$ cat config.mk
export PLATFORM = ihp-sg13g2
export DESIGN_NAME = spike_rate_decoder
export DESIGN_NICKNAME = d
export VERILOG_FILES = /design/src/rtl/spike_rate_decoder.sv
export SDC_FILE = /design/constraint.sdc
export NUM_CORES = 1
export LEC_CHECK = 0
export ABC_AREA = 1
export BUFFER_PORTS_ARGS = -buffer_cell sg13g2_buf_2
export CORE_MARGIN = 25
export CORE_UTILIZATION = 35
export CTS_CLUSTER_DIAMETER = 80
export DETAILED_ROUTE_END_ITERATION = 6
export HOLD_SLACK_MARGIN = 0.05
export PLACE_DENSITY = 0.54
export SLEW_MARGIN = 10
export SYNTH_ARGS = -nofsm -noshare
export SYNTH_HDL_FRONTEND = slang
export SYNTH_SLANG_ARGS = --single-unit
$ cat constraint.sdc
create_clock -name clk -period 1.1 [get_ports clk]
set_input_delay 0.165 -clock clk [delete_from_list [all_inputs] [get_ports clk]]
set_output_delay 0.165 -clock clk [all_outputs]
set_load 0.01 [all_outputs]
$ cat src/rtl/spike_rate_decoder.sv
// Spike rate decoder: turns a neuron core's 1-bit spike train back into numbers.
// A rate word is produced per fixed power-of-two window and handed out on a
// valid/ready handshake. Interspike intervals are measured alongside it.
//
// state | meaning
// IDLE  | not decoding; window, count and ISI timers held at 0
// COUNT | inside a window; counting spike edges and timing intervals
module spike_rate_decoder #(
   parameter int WINDOW_LOG2 = 8,
   parameter int CNT_W       = 8,
   parameter int ISI_W       = 8
) (
   input  logic             clk,
   input  logic             reset,
   input  logic             enable,
   input  logic             spike,
   output logic [CNT_W-1:0] rate,
   output logic             out_valid,
   input  logic             out_ready,
   output logic             out_overrun,
   output logic [ISI_W-1:0] isi,
   output logic             isi_valid
);

   // Window timer counts down the cycles left in the window; 0 marks the last cycle.
   localparam logic [WINDOW_LOG2-1:0] WIN_LAST      = '1;
   localparam logic [WINDOW_LOG2-1:0] WIN_FIRST_REM = WIN_LAST - 1'b1;
   localparam logic [CNT_W-1:0]       CNT_MAX       = '1;
   localparam logic [ISI_W-1:0]       ISI_MAX       = '1;

   typedef enum logic {
      IDLE  = 1'b0,
      COUNT = 1'b1
   } state_t;

   state_t                 state;
   state_t                 state_nxt;
   logic                   spike_q;
   logic [WINDOW_LOG2-1:0] win_rem;
   logic [CNT_W-1:0]       count;
   logic [ISI_W-1:0]       isi_cnt;

   logic                   edge_det;
   logic                   start;
   logic                   run;
   logic                   win_end;
   logic [CNT_W-1:0]       count_final;

   // Edge detect and per-cycle qualifiers shared by the datapath blocks.
   // The start cycle is window cycle 0, so the remaining-cycle count loaded
   // there is already one short of WIN_LAST.
   always_comb begin
      edge_det    = spike & ~spike_q;
      start       = (state == IDLE) & enable & edge_det;
      run         = (state == COUNT) & enable;
      win_end     = run & (win_rem == '0);
      count_final = count;
      if (edge_det && (count != CNT_MAX)) begin
         count_final = count + 1'b1;
      end
   end

   // Next-state logic: an edge with enable set opens a window; dropping enable aborts it.
   always_comb begin
      state_nxt = state;
      case (state)
         IDLE: begin
            if (start) begin
               state_nxt = COUNT;
            end
         end
         COUNT: begin
            if (!enable) begin
               state_nxt = IDLE;
            end
         end
         default: state_nxt = IDLE;
      endcase
   end

   // State register.
   always_ff @(posedge clk or posedge reset) begin
      if (reset) begin
         state <= IDLE;
      end else begin
         state <= state_nxt;
      end
   end

   // Spike level history for edge detection, tracked regardless of enable.
   always_ff @(posedge clk or posedge reset) begin
      if (reset) begin
         spike_q <= 1'b0;
      end else begin
         spike_q <= spike;
      end
   end

   // Window timer and saturating edge counter; windows run back-to-back with no gap.
   always_ff @(posedge clk or posedge reset) begin
      if (reset) begin
         win_rem <= '0;
         count   <= '0;
      end else if (start) begin
         win_rem <= WIN_FIRST_REM;
         count   <= CNT_W'(1);
      end else if (run) begin
         if (win_rem == '0) begin
            win_rem <= WIN_LAST;
            count   <= '0;
         end else begin
            win_rem <= win_rem - 1'b1;
            count   <= count_final;
         end
      end else begin
         win_rem <= '0;
         count   <= '0;
      end
   end

   // Interval timer: holds cycles since the last edge. The opening edge of a
   // run only starts timing; every later edge publishes the interval.
   always_ff @(posedge clk or posedge reset) begin
      if (reset) begin
         isi_cnt   <= '0;
         isi       <= '0;
         isi_valid <= 1'b0;
      end else begin
         isi_valid <= 1'b0;
         if (start) begin
            isi_cnt <= ISI_W'(1);
         end else if (run) begin
            if (edge_det) begin
               isi       <= isi_cnt;
               isi_valid <= 1'b1;
               isi_cnt   <= ISI_W'(1);
            end else if (isi_cnt != ISI_MAX) begin
               isi_cnt <= isi_cnt + 1'b1;
            end
         end else begin
            isi_cnt <= '0;
         end
      end
   end

   // Result register and handshake. A window result arriving while an
   // unaccepted one is held is dropped and flagged, so rate never changes
   // under a pending handshake.
   always_ff @(posedge clk or posedge reset) begin
      if (reset) begin
         rate        <= '0;
         out_valid   <= 1'b0;
         out_overrun <= 1'b0;
      end else if (win_end) begin
         if (!out_valid || out_ready) begin
            rate        <= count_final;
            out_valid   <= 1'b1;
            out_overrun <= 1'b0;
         end else begin
            out_overrun <= 1'b1;
         end
      end else if (out_valid && out_ready) begin
         out_valid   <= 1'b0;
         out_overrun <= 1'b0;
      end
   end

endmodule

# [After elaboration in Yosys (flattened, before gate mapping)]
# Index checks and enable logic that the tools add are counted.
[word_totals] in_bits=5 reg_bits=45 output_inout_bits=19
[classes] addsub=3 bitwise_logic=8 muxes=22 reduce_logical=9 n_eq_ne=4
[op_table] op="8-bit 2-to-1 mux" count=11
[op_table] op="8-bit by 1-bit adder with 8-bit output, second input constant" count=2
[op_table] op="8-bit != test, second input constant" count=2
[op_table] op="1-bit 2-to-1 mux" count=10
[op_table] op="8-bit zero test" count=1
[op_table] op="8-bit by 1-bit subtractor with 8-bit output, second input constant" count=1
[op_table] op="1-bit AND" count=5
[op_table] op="4-bit by 3-bit != test with 1-bit output, second input constant" count=1
[op_table] op="2-bit AND reduction" count=2
[op_table] op="1-bit NOT" count=3
[op_table] op="3-bit AND reduction" count=1
[op_table] op="1-bit logical AND" count=2
[op_table] op="2-bit by 1-bit != test with 1-bit output, second input constant" count=1
[op_table] op="1-bit one-hot mux with 2 select lines" count=1
[op_table] op="2-bit nonzero test" count=1
[op_table] op="1-bit zero test" count=1
[op_table] op="1-bit logical OR" count=1

# [Depth between registers and ports, before layout]
# Gate-level depths: netlist of run 1.
[depth] ltp_word=7 ltp_mapped=9

# [Worst setup path after synthesis of run 1]
# OpenSTA, ideal clock, no wires.
[synth_path] kind="reg-to-reg" from="register win_rem[0]" to="register rate[2]" stages_incl_launch_ff=9 setup_slack_ps=-91 arrival_ps=1068 path_buffers=1 cell_sequence="dfrbpq_1 > nor2_2 > nand3_1 > nor3_2 > nand3_1 > nor3_2 > buf_8 > nor2_1 > a21oi_1"
[synth_between] elab_chain_cells=3
[synth_lines] item="from (decl)" line="39" rtl="logic [WINDOW_LOG2-1:0] win_rem;"
[synth_lines] item="from (signal assigned)" line="112" rtl="win_rem <= win_rem - 1'b1;"
[synth_lines] item="8-bit zero test" line="56" rtl="win_end = run & (win_rem == '0);"
[synth_lines] item="1-bit AND" line="56"
[synth_lines] item="2-bit AND reduction (no source line)"
[synth_lines] item="to (signal assigned)" line="156" rtl="rate <= count_final;"
[synth_lines] item="to (decl)" line="17" rtl="output logic [CNT_W-1:0] rate,"
# Every way passes these cells.
# A chain may end at the register's enable or synchronous reset.

# [Worst setup path after layout of run 1]
[layout_path] from="register win_rem[0]" to="register rate[6]"
# The elaborated chain is that of the path after synthesis.

==> impl_metrics.prom, run 1 <==
# TYPE chip_impl_metric gauge
chip_impl_info{name="synth.area.top_cells",value="dfrbpq_1, nand2_1, nor2_1, a21oi_1, inv_1"} 1
chip_impl_metric{name="fin_worst_hold_slack",unit="ns"} 0.164
chip_impl_metric{name="total_leakage_power",unit="uW"} 0.361
chip_impl_metric{name="slew-limit-headroom",unit=""} 0.924
chip_impl_metric{name="post_synth_inst_count",unit=""} 205
chip_impl_metric{name="yosys_warnings",unit=""} 1
chip_impl_metric{name="drtAntennaViolNets",unit=""} 0
chip_impl_info{name="hold_class",value="in -> reg"} 1
chip_impl_metric{name="grt_util_all_layers",unit=""} 0.0373
chip_impl_metric{name="die_h",unit="um"} 151
chip_impl_metric{name="hold_viol_final",unit=""} 0
chip_impl_info{name="timing_worst_setup_path_type",value="reg -> reg"} 1
chip_impl_metric{name="min_period_over_period",unit=""} 0.971
chip_impl_metric{name="max_cap_violations",unit=""} 0
chip_impl_metric{name="drv_slew",unit=""} 0
chip_impl_metric{name="fillers",unit=""} 613
chip_impl_metric{name="fp.dieW",unit="um"} 151
chip_impl_metric{name="final_nets",unit=""} 280
chip_impl_metric{name="setup_violations",unit=""} 0
chip_impl_info{name="ctsRootBufferMaster",value="buf_4"} 1
chip_impl_metric{name="grt.overflow.total",unit=""} 0
chip_impl_metric{name="initial_core_util",unit=""} 0.362
chip_impl_metric{name="final_wirelength",unit="um"} 5720
chip_impl_metric{name="hpwl",unit="um"} 4170
chip_impl_metric{name="synthDominantCellAreaShare",unit=""} 0.621
chip_impl_metric{name="drtPass1Iterations",unit=""} 4
chip_impl_metric{name="power_per_cell_area",unit="nW/um^2"} 843
chip_impl_metric{name="ios",unit=""} 24
chip_impl_metric{name="placement.cell_area",unit="sq um"} 4000
chip_impl_metric{name="ctsLongestPathBuffers",unit=""} 2
chip_impl_metric{name="ys_types",unit=""} 20
chip_impl_metric{name="total_switching_power",unit="uW"} 642
chip_impl_metric{name="dieArea",unit="sq um"} 22700
chip_impl_metric{name="route.detailed.vias_per_inst",unit=""} 5.29
chip_impl_metric{name="peakVddDrop",unit="V"} 0.00710
chip_impl_metric{name="clk_pin_slew_worst_paths",unit="ns"} 0.05
chip_impl_metric{name="total_vias_in_the_final_route",unit=""} 1482
chip_impl_metric{name="fin_util",unit=""} 0.440
chip_impl_info{name="cp-end-kind",value="register"} 1
chip_impl_metric{name="grt_start_max_net_pins",unit=""} 9
chip_impl_metric{name="initial_antenna_violation_count",unit=""} 0
chip_impl_metric{name="final.setup.tns",unit="ns"} 0
chip_impl_metric{name="tapCellCount",unit=""} 0
chip_impl_metric{name="timing.critical_path.required",unit="ns"} 1.22
chip_impl_metric{name="power_report.internal_total",unit="uW"} 2990
chip_impl_metric{name="clk_latency",unit="ns"} 0.23
chip_impl_metric{name="timing.critical_path.fanout_max",unit=""} 8
chip_impl_metric{name="fp-row-count",unit=""} 26
chip_impl_metric{name="detail_route.iter0.violations",unit=""} 93
chip_impl_metric{name="grt_pass1_vias",unit=""} 1562
chip_impl_metric{name="drc_errors",unit=""} 0
chip_impl_metric{name="ctsHtreeMaxLevel",unit=""} 3
chip_impl_metric{name="gp_routability_congestion",unit=""} 0.453
chip_impl_metric{name="first_pass_grt_wire_length",unit="um"} 9180
chip_impl_metric{name="total_power",unit="uW"} 3640
chip_impl_metric{name="wire_length_per_cell",unit="um"} 20.4
chip_impl_info{name="cts_tree",value="done"} 1
chip_impl_metric{name="antenna_cells",unit=""} 0
chip_impl_info{name="result_of_the_run",value="finished, final reports clean"} 1
chip_impl_metric{name="drive_above_1_share",unit=""} 0.239
chip_impl_metric{name="layout_min_cycle_time",unit="ns"} 1.07
chip_impl_metric{name="seq_area_frac_synth",unit=""} 0.621
chip_impl_info{name="yosysTopAreaCell",value="dfrbpq_1"} 1
chip_impl_metric{name="power.share.sequential",unit=""} 0.692
chip_impl_info{name="start_kind",value="register"} 1
chip_impl_metric{name="timing.critical_path.arrival",unit="ns"} 1.19
chip_impl_metric{name="cts_buffers",unit=""} 9
chip_impl_info{name="rsz_0062_raised_after_global_routing",value="true"} 1
chip_impl_metric{name="comb_power_share",unit=""} 0.109
chip_impl_metric{name="core",unit="sq um"} 9810
chip_impl_metric{name="worst_slew_pin_slew",unit="ns"} 0.190
chip_impl_metric{name="drv_fanout",unit=""} 0
chip_impl_metric{name="pwr-share-clk",unit=""} 0.199
chip_impl_metric{name="synth.avg_cell_area",unit="sq um"} 17.3
chip_impl_metric{name="mappedNetlistNets",unit=""} 210
chip_impl_info{name="post_synth_most_frequent_cells",value="dfrbpq_1, nand2_1, inv_1"} 1
chip_impl_metric{name="final_cell_area",unit="sq um"} 4310
chip_impl_metric{name="switching_share",unit=""} 0.177
chip_impl_metric{name="worst_clock_skew",unit="ns"} 0.00496
chip_impl_metric{name="clkSinkCount",unit=""} 45
chip_impl_metric{name="netlist_area",unit="sq um"} 3550
chip_impl_info{name="most_frequent_cell_after_synthesis",value="dfrbpq_1"} 1
chip_impl_metric{name="synth-seq-cells",unit=""} 45
chip_impl_metric{name="max_clk_rate",unit="MHz"} 936
chip_impl_metric{name="layout-area-overhead-vs-synth",unit="%"} 21.5
chip_impl_info{name="synth_ff_type",value="dfrbpq_1"} 1
chip_impl_metric{name="buffer_ports.inserted",unit=""} 23
-- registers in the layout, indices dropped and copies added, names as in the netlist --
name and count:
isi_cnt 8, spike_q 1, win_rem 8, isi_valid 1, out_overrun 1, out_valid 1
count 8, rate 8, state 1, isi 8
-- cells in the final DEF, fill, tap and decap left out --
cell           count
a21o_1             1
a21oi_1           16
a21oi_2            2
a22oi_1            1
buf_1             34
buf_2             28
buf_4             10
buf_8              2
dfrbpq_1          37
dfrbpq_2           8
dlygate4sd3_1      1
inv_1             30
inv_2              2
inv_4              1
mux2_1             2
nand2_1           27
nand2_2            6
nand3_1            9
nand3b_1           1
nor2_1            27
nor2_2             2
nor2b_1            3
nor2b_2            1
nor3_2             5
o21ai_1           15
xnor2_1            7
xor2_1             2
-- cell families (layout without fill, tap and decap cells) --
| logic type | after synthesis | count (layout) | synth area share |
|---|---|---|---|
| compound gates | 35 | 35 | 0.0909 |
| xor+xnor | 9 | 9 | 0.0368 |
| buf+inv | 33 | 108 | 0.0567 |
| flops | 45 | 45 | 0.621 |
| mux | 2 | 2 | 0.0102 |
| simple gates | 81 | 81 | 0.184 |
-- final timing paths --
path                            start          end  slack, ns  cells past startpoint
setup / recovery           win_rem[0]      rate[6]       0.03                      8
hold / removal              out_ready  out_overrun       0.16                      4
setup reg to reg           win_rem[0]      rate[6]       0.03                      8
hold reg to reg               rate[5]      rate[5]       0.29                      2
max in group asynchronous       reset     count[3]       0.60                      4
min in group asynchronous       reset  out_overrun       0.22                      2
-- timing repair --
action                                 in CTS  in global routing
endpoints found under the hold margin       1                  0
pin swaps                                   0                  3
setup buffers                               0                  8
hold buffers                                1                  0
setup endpoints to repair                   3                 24
resized for setup                           1                 20
-- power groups by stage --
stage                     clock network, uW  logic (uW)  registers (uW)
after global placement                    0         392            2540
after detailed placement                  0         392            2540
after CTS                               747         398            2510
after floorplan                           0         167            2560
final                                   723         398            2520
after global routing                    819         450            2530
-- area by class of cell --
cell class / count / area, sq um / share of cell area
clock buffers: 13 / 160 / 0.0370
repair buffers: 62 / 550 / 0.127
clock inverters: 3 / 16.3 / 0.00379
inverters: 30 / 172 / 0.0400
multi-input cells: 127 / 1200 / 0.277
flip-flops and latches: 45 / 2220 / 0.515
-- per-layer routing --
metal   share of wire  wire length, um  GRT usage  vias to the layer above
Metal3           0.43             2490     0.0609                       12
Metal1              -                -          -                      831
Metal5              0                0          0                        -
Metal2           0.56             3190     0.0917                      639
Metal4         0.0075               43          0                        0
-- per-stage QoR --
step	cells	setup slack, ns
floorplan	205	-0.0826
global placement	255	0.0136
detailed placement	255	-0.00721
CTS	272	0.00313
global route	280	-0.0873
finish	280	0.0318
-- critical path: stages (launching register included) --
cell	delay [ns]
dfrbpq_2	0.19
nor2_2	0.06
nand3_1	0.10
nor3_2	0.10
nand3_1	0.12
nor3_2	0.12
buf_4	0.15
nand3_1	0.08
nand2_1	0.04
Note: power is estimated with default switching activity, not from simulation.
==> run 2: changes to the inputs <==
==> constraint.sdc (replaced) <==
create_clock -name clk -period 1.1 [get_ports clk]
set_input_delay 0.11 -clock clk [delete_from_list [all_inputs] [get_ports clk]]
set_output_delay 0.11 -clock clk [all_outputs]
set_load 0.01 [all_outputs]
==> impl_metrics.prom, run 2 (synthesized netlist as in run 1, its figures left out) <==
# TYPE chip_impl_metric gauge
chip_impl_info{name="result_of_the_run",value="complete, but fails checks"} 1
chip_impl_info{name="violations_in_the_final_reports",value="negative setup slack"} 1
chip_impl_metric{name="comb_power_share",unit=""} 0.112
chip_impl_metric{name="total_switching_power",unit="uW"} 660
chip_impl_metric{name="detail_route.iter0.violations",unit=""} 80
chip_impl_metric{name="clk_latency",unit="ns"} 0.23
chip_impl_metric{name="antenna_cells",unit=""} 0
chip_impl_metric{name="final_cell_area",unit="sq um"} 4350
chip_impl_metric{name="ctsHtreeMaxLevel",unit=""} 3
chip_impl_metric{name="grt_pass1_vias",unit=""} 1548
chip_impl_info{name="r2r_start",value="win_rem[0]"} 1
chip_impl_metric{name="gp_routability_congestion",unit=""} 0.459
chip_impl_metric{name="timing.critical_path.fanout_max",unit=""} 8
chip_impl_metric{name="drive_above_1_share",unit=""} 0.262
chip_impl_metric{name="power_report.internal_total",unit="uW"} 3000
chip_impl_metric{name="timing.critical_path.arrival",unit="ns"} 1.24
chip_impl_metric{name="final_nets",unit=""} 282
chip_impl_info{name="cpMostUsedCell",value="nand3_1"} 1
chip_impl_metric{name="final_wirelength",unit="um"} 5800
chip_impl_metric{name="ff_latch_area",unit="sq um"} 2220
chip_impl_info{name="mostFrequentLayoutCell",value="dfrbpq_1"} 1
chip_impl_metric{name="timing.critical_path.required",unit="ns"} 1.22
chip_impl_metric{name="hpwl",unit="um"} 4240
chip_impl_metric{name="grt_use_metal4",unit=""} 0
chip_impl_metric{name="drv_fanout",unit=""} 0
chip_impl_metric{name="ios",unit=""} 24
chip_impl_metric{name="area_used_by_multi_input_combinational_logic",unit="sq um"} 1230
chip_impl_metric{name="drtAntennaViolNets",unit=""} 0
chip_impl_metric{name="fillers",unit=""} 605
chip_impl_metric{name="setup_violations",unit=""} 6
chip_impl_metric{name="grtUsagemetal2",unit=""} 0.0937
chip_impl_info{name="hold_class",value="in -> reg"} 1
chip_impl_info{name="cts_tree",value="done"} 1
chip_impl_info{name="timing.critical_path.from",value="win_rem[0]"} 1
chip_impl_metric{name="pwr-share-clk",unit=""} 0.201
chip_impl_metric{name="buffer_ports.inserted",unit=""} 23
chip_impl_metric{name="drv_slew",unit=""} 0
chip_impl_metric{name="slew-limit-headroom",unit=""} 0.912
chip_impl_metric{name="peakVddDrop",unit="V"} 0.00666
chip_impl_metric{name="tapCellCount",unit=""} 0
chip_impl_metric{name="grt_start_max_net_pins",unit=""} 9
chip_impl_metric{name="metal4_length",unit="um"} 21
chip_impl_metric{name="layout_min_cycle_time",unit="ns"} 1.12
chip_impl_metric{name="place_worst_setup_slack",unit="ns"} -0.00808
chip_impl_metric{name="die_h",unit="um"} 151
chip_impl_info{name="ctsRootBufferMaster",value="buf_4"} 1
chip_impl_metric{name="grt_util_all_layers",unit=""} 0.0375
chip_impl_metric{name="drt-metal2-wl",unit="um"} 3200
chip_impl_metric{name="grtUsagemetal3",unit=""} 0.0600
chip_impl_metric{name="drtPass1Iterations",unit=""} 4
chip_impl_info{name="layout.cells.most_common_list",value="dfrbpq_1, buf_1, inv_1, buf_2, nor2_1"} 1
chip_impl_metric{name="finish.cell_count_without_fillers",unit=""} 282
chip_impl_metric{name="total_vias_in_the_final_route",unit=""} 1454
chip_impl_metric{name="initial_antenna_violation_count",unit=""} 0
chip_impl_metric{name="final_critical_path_setup_slack",unit="ns"} -0.0238
chip_impl_info{name="cp_cell_sequence",value="nor2_2 -> nand3_1 -> nor3_2 -> nand3_1 -> nor3_2 -> buf_8 -> nand3_1 -> nand2_1"} 1
chip_impl_metric{name="total_power",unit="uW"} 3660
chip_impl_metric{name="total_leakage_power",unit="uW"} 0.360
chip_impl_metric{name="grt.overflow.total",unit=""} 0
chip_impl_metric{name="initial_core_util",unit=""} 0.362
chip_impl_metric{name="fp-row-count",unit=""} 26
chip_impl_metric{name="clkSinkCount",unit=""} 45
chip_impl_metric{name="route.detailed.vias_per_inst",unit=""} 5.16
chip_impl_info{name="timing.critical_path.slowest_stage_cell",value="dfrbpq_2"} 1
chip_impl_metric{name="ctsLongestPathBuffers",unit=""} 2
chip_impl_info{name="holdCritStartpoint",value="out_ready"} 1
chip_impl_info{name="rsz_0062_raised_after_global_routing",value="true"} 1
chip_impl_metric{name="cts_buffers",unit=""} 9
chip_impl_metric{name="min_period_over_period",unit=""} 1.02
chip_impl_metric{name="worst_slew_pin_slew",unit="ns"} 0.221
chip_impl_metric{name="cp_peak_stage_delay",unit="ns"} 0.19
chip_impl_metric{name="wire_length_per_cell",unit="um"} 20.6
chip_impl_metric{name="dieArea",unit="sq um"} 22700
chip_impl_metric{name="fin_util",unit=""} 0.444
chip_impl_info{name="timing_worst_setup_path_type",value="reg -> reg"} 1
chip_impl_metric{name="max_clk_rate",unit="MHz"} 890
chip_impl_metric{name="hold_viol_final",unit=""} 0
chip_impl_metric{name="worst_clock_skew",unit="ns"} 0.00476
chip_impl_metric{name="layout-area-overhead-vs-synth",unit="%"} 22.6
chip_impl_info{name="cp-end-kind",value="register"} 1
chip_impl_metric{name="drc_errors",unit=""} 0
chip_impl_metric{name="placement.cell_area",unit="sq um"} 3990
chip_impl_metric{name="fp.dieW",unit="um"} 151
chip_impl_info{name="global_route.peak_usage_layer",value="Metal2"} 1
chip_impl_metric{name="clk_pin_slew_worst_paths",unit="ns"} 0.05
chip_impl_info{name="start_kind",value="register"} 1
chip_impl_metric{name="metal3RoutedLength",unit="um"} 2580
chip_impl_metric{name="placed_cells",unit=""} 255
chip_impl_metric{name="first_pass_grt_wire_length",unit="um"} 9170
chip_impl_metric{name="switching_share",unit=""} 0.180
chip_impl_metric{name="power.share.sequential",unit=""} 0.687
chip_impl_metric{name="core",unit="sq um"} 9810
chip_impl_metric{name="max_cap_violations",unit=""} 0
chip_impl_metric{name="power_per_cell_area",unit="nW/um^2"} 841
## run 2: cell count changes in the layout (fill, tap and decap cells not counted), sizes merged
cell	change
buf	+2
## run 2: worst max-delay path: cells and delay by family, from the launching register on
family                 cells  cell delay (ns)
AND/OR/NAND/NOR            7             0.69
flip-flops                 1             0.19
buffers and inverters      1             0.13
## run 2: layout make-up
cell class	count	share of cell area
multi-input combinational	127	0.283
timing repair buffer	64	0.129
inverter	30	0.0383
sequential	45	0.509
clock buffer	13	0.0367
clock inverter	3	0.00375
## run 2: power groups by stage
stage          combinational [uW]  sequential, uW  clock, uW
2_1_floorplan                 167            2560          0
3_3_place_gp                  391            2540          0
3_5_place_dp                  391            2550          0
4_1_cts                       412            2520        761
5_1_grt                       470            2530        824
6_report                      409            2520        736
## run 2: path summary, 6_finish.rpt
path / depth (start not counted) / slack (ns) / end
min reg2reg: 2 / 0.29 / rate[6]
max: 8 / -0.02 / rate[6]
min in group asynchronous: 2 / 0.14 / rate[7]
max in group asynchronous: 4 / 0.65 / isi[3]
max reg2reg: 8 / -0.02 / rate[6]
min: 4 / 0.1 / out_overrun
## run 2: what timing repair did
action	CTS	global route
setup endpoints to repair	7	26
pin swaps	0	5
gates resized for setup	1	28
gates cloned	0	0
hold endpoints to repair	1	0
setup buffers	6	7
hold buffers	1	0
## run 2: stage by stage
stage                     hold slack (ns)  setup TNS [ns]
after floorplan                     0.142          -0.521
final                              0.0989         -0.0761
after global placement              0.210               0
after global routing               0.0874           -1.28
after CTS                          0.0875         -0.0338
after detailed placement            0.211         -0.0121
## run 2: routing by layer
layer | up-vias | share of wire
Metal3 | 8 | 0.44
Metal5 | - | 0
Metal4 | 0 | 0.0036
Metal2 | 608 | 0.55
Metal1 | 838 | -
==> run 3: changes to the inputs <==
ABC_AREA = default   (was 1)
==> impl_metrics.prom, run 3 <==
# TYPE chip_impl_metric gauge
chip_impl_metric{name="metal4_length",unit="um"} 36
chip_impl_metric{name="cts_buffers",unit=""} 9
chip_impl_info{name="yosysTopAreaCell",value="dfrbpq_1"} 1
chip_impl_info{name="cts_tree",value="done"} 1
chip_impl_metric{name="total_vias_in_the_final_route",unit=""} 1459
chip_impl_metric{name="ctsLongestPathBuffers",unit=""} 2
chip_impl_metric{name="drv_fanout",unit=""} 0
chip_impl_info{name="cp-end-kind",value="register"} 1
chip_impl_info{name="most_frequent_cell_after_synthesis",value="dfrbpq_1"} 1
chip_impl_metric{name="die_h",unit="um"} 152
chip_impl_metric{name="post_synth_inst_count",unit=""} 187
chip_impl_metric{name="synthDominantCellAreaShare",unit=""} 0.601
chip_impl_metric{name="grt_util_all_layers",unit=""} 0.0369
chip_impl_metric{name="wire_length_per_cell",unit="um"} 24.0
chip_impl_info{name="ctsRootBufferMaster",value="buf_4"} 1
chip_impl_info{name="hold_class",value="in -> async"} 1
chip_impl_metric{name="setup_violations",unit=""} 0
chip_impl_metric{name="total_switching_power",unit="uW"} 538
chip_impl_metric{name="yosys.area_share.simple",unit=""} 0.197
chip_impl_metric{name="seq_area_frac_synth",unit=""} 0.601
chip_impl_metric{name="power_per_cell_area",unit="nW/um^2"} 776
chip_impl_metric{name="comb_power_share",unit=""} 0.081
chip_impl_metric{name="drtAntennaViolNets",unit=""} 0
chip_impl_metric{name="hpwl",unit="um"} 4480
chip_impl_info{name="result_of_the_run",value="finished, final reports clean"} 1
chip_impl_metric{name="total_leakage_power",unit="uW"} 0.379
chip_impl_metric{name="grt_pass1_vias",unit=""} 1590
chip_impl_metric{name="synth.mux.area_fraction",unit=""} 0.0747
chip_impl_metric{name="fin_worst_hold_slack",unit="ns"} 0.123
chip_impl_metric{name="drive_above_1_share",unit=""} 0.180
chip_impl_info{name="mostFrequentLayoutCell",value="dfrbpq_1"} 1
chip_impl_metric{name="drt-metal2-wl",unit="um"} 3000
chip_impl_metric{name="ys_types",unit=""} 27
chip_impl_metric{name="synth_compound_area_frac",unit=""} 0.0816
chip_impl_metric{name="route.detailed.vias_per_inst",unit=""} 5.98
chip_impl_metric{name="drc_errors",unit=""} 0
chip_impl_metric{name="timing.critical_path.required",unit="ns"} 1.21
chip_impl_metric{name="antenna_cells",unit=""} 0
chip_impl_metric{name="yosys.area_share.xor_xnor",unit=""} 0.0198
chip_impl_metric{name="fillers",unit=""} 602
chip_impl_metric{name="slew-limit-headroom",unit=""} 0.896
chip_impl_info{name="timing_worst_setup_path_type",value="in -> reg"} 1
chip_impl_metric{name="layout_min_cycle_time",unit="ns"} 1.04
chip_impl_info{name="layout.cells.most_common_list",value="dfrbpq_1, buf_2, o21ai_1, buf_1, mux2_1"} 1
chip_impl_metric{name="hold_viol_final",unit=""} 0
chip_impl_metric{name="first_pass_grt_wire_length",unit="um"} 9650
chip_impl_metric{name="tapCellCount",unit=""} 0
chip_impl_metric{name="power.share.sequential",unit=""} 0.718
chip_impl_metric{name="final_nets",unit=""} 248
chip_impl_metric{name="metal3RoutedLength",unit="um"} 2830
chip_impl_metric{name="timing.critical_path.fanout_max",unit=""} 6
chip_impl_metric{name="pwr-share-clk",unit=""} 0.201
chip_impl_info{name="timing.critical_path.from",value="enable"} 1
chip_impl_metric{name="final_wirelength",unit="um"} 5860
chip_impl_metric{name="power_report.internal_total",unit="uW"} 2770
chip_impl_metric{name="netlist_area",unit="sq um"} 3670
chip_impl_metric{name="grt.overflow.total",unit=""} 0
chip_impl_info{name="start_kind",value="input port"} 1
chip_impl_info{name="rsz_0062_raised_after_global_routing",value="false"} 1
chip_impl_metric{name="clkSinkCount",unit=""} 45
chip_impl_metric{name="synth-seq-cells",unit=""} 45
chip_impl_metric{name="timing.critical_path.arrival",unit="ns"} 1.15
chip_impl_metric{name="initial_antenna_violation_count",unit=""} 0
chip_impl_metric{name="buffer_ports.inserted",unit=""} 23
chip_impl_metric{name="fp.dieW",unit="um"} 152
chip_impl_metric{name="max_cap_violations",unit=""} 0
chip_impl_metric{name="ctsHtreeMaxLevel",unit=""} 3
chip_impl_metric{name="drv_slew",unit=""} 0
chip_impl_metric{name="drtPass1Iterations",unit=""} 4
chip_impl_metric{name="finish.cell_count_without_fillers",unit=""} 244
chip_impl_info{name="synth_ff_type",value="dfrbpq_1"} 1
chip_impl_info{name="largest_family_of_logic_cells_by_synthesized_area",value="simple AND/OR/NAND/NOR gates"} 1
chip_impl_metric{name="clk_latency",unit="ns"} 0.23
chip_impl_metric{name="layout-area-overhead-vs-synth",unit="%"} 16.2
chip_impl_metric{name="detail_route.iter0.violations",unit=""} 74
chip_impl_metric{name="worst_slew_pin_slew",unit="ns"} 0.260
chip_impl_metric{name="final.setup.tns",unit="ns"} 0
chip_impl_info{name="post_synth_most_frequent_cells",value="dfrbpq_1, o21ai_1, mux2_1"} 1
chip_impl_metric{name="gp_routability_congestion",unit=""} 0.468
chip_impl_metric{name="min_period_over_period",unit=""} 0.942
chip_impl_metric{name="clk_pin_slew_worst_paths",unit="ns"} 0.05
chip_impl_metric{name="peakVddDrop",unit="V"} 0.00740
chip_impl_metric{name="mappedNetlistNets",unit=""} 192
chip_impl_info{name="r2r_start",value="count[0]"} 1
chip_impl_metric{name="ios",unit=""} 24
chip_impl_metric{name="max_clk_rate",unit="MHz"} 965
chip_impl_metric{name="worst_clock_skew",unit="ns"} 0.00486
chip_impl_metric{name="grt_start_max_net_pins",unit=""} 9
chip_impl_metric{name="initial_core_util",unit=""} 0.367
chip_impl_metric{name="yosys_warnings",unit=""} 1
chip_impl_metric{name="placed_cells",unit=""} 228
chip_impl_info{name="synth.area.top_cells",value="dfrbpq_1, mux2_1, o21ai_1, nor3_1, nand2_1"} 1
chip_impl_metric{name="core",unit="sq um"} 10000
chip_impl_metric{name="fp-row-count",unit=""} 26
chip_impl_metric{name="synth.avg_cell_area",unit="sq um"} 19.6
chip_impl_metric{name="dieArea",unit="sq um"} 23200
chip_impl_metric{name="switching_share",unit=""} 0.163
[run 3: cell types whose count changed after synthesis, moves of 5 or more]
cell	previous run	this run
a21oi_1	18	10
and2_1	0	8
inv_1	30	8
mux2_1	2	14
nand2_1	33	13
nand2b_1	0	5
nor2_1	28	13
nor3_1	2	11
o21ai_1	15	20
[run 3: power by group through the flow]
stage / Combinational (uW) / Sequential [uW] / Clock (uW)
after floorplan: 137 / 2410 / 0
after global placement: 263 / 2400 / 0
after detailed placement: 262 / 2400 / 0
after CTS: 272 / 2370 / 695
after global routing: 307 / 2380 / 751
final: 269 / 2370 / 665
[run 3: area by class of cell]
type	count	area, sq um	share of cell area
Inverter	9	56.2	0.0132
Clock buffer	9	131	0.0306
Timing Repair Buffer	50	474	0.111
Sequential cell	45	2210	0.517
Multi-Input combinational cell	128	1380	0.324
Clock inverter	3	16.3	0.00383
[run 3: logic make-up after synthesis]
logic type | count (synthesis)
compound gates | 32
xor+xnor | 5
buf+inv | 14
flops | 45
mux | 15
simple gates | 76
[run 3: layer usage]
layer / GRT usage / up-vias / share of wire
Metal5: 0 / - / 0
Metal4: 0 / 0 / 0.0061
Metal3: 0.0665 / 8 / 0.48
Metal2: 0.0825 / 642 / 0.51
Metal1: - / 809 / -
[run 3: stage by stage]
step	worst slack [ns]	utilization	total power [uW]	area, sq um
after global routing	0.00882	0.426	3440	4260
after global placement	0.107	0.404	2660	4040
after detailed placement	0.0963	0.404	2660	4040
final	0.0635	0.426	3310	4260
after floorplan	0.112	-	2550	3670
after CTS	0.0343	0.423	3340	4230
[run 3: repair_timing]
item | CTS | global route
hold endpoints to repair | 3 | 0
gates resized for setup | 0 | 5
setup buffers | 0 | 1
hold buffers | 3 | 0
endpoints found under the setup margin | 0 | 5
[run 3: critical path, stage by stage]
cell	delay (ns)
dlygate4sd3_1	0.34
buf_2	0.09
nand2_1	0.07
nor2_1	0.23
buf_8	0.15
mux2_1	0.16
[run 3: path summary, 6_finish.rpt]
| check | to | slack [ns] | cells after the start |
|---|---|---|---|
| min in group clk | isi_valid | 0.17 | 3 |
| worst max register to register | rate[6] | 0.09 | 4 |
| worst max-delay path | isi[2] | 0.06 | 6 |
| max in group asynchronous | isi[3] | 0.63 | 4 |
| worst min-delay path | count[2] | 0.12 | 2 |
| worst min register to register | rate[1] | 0.29 | 2 |
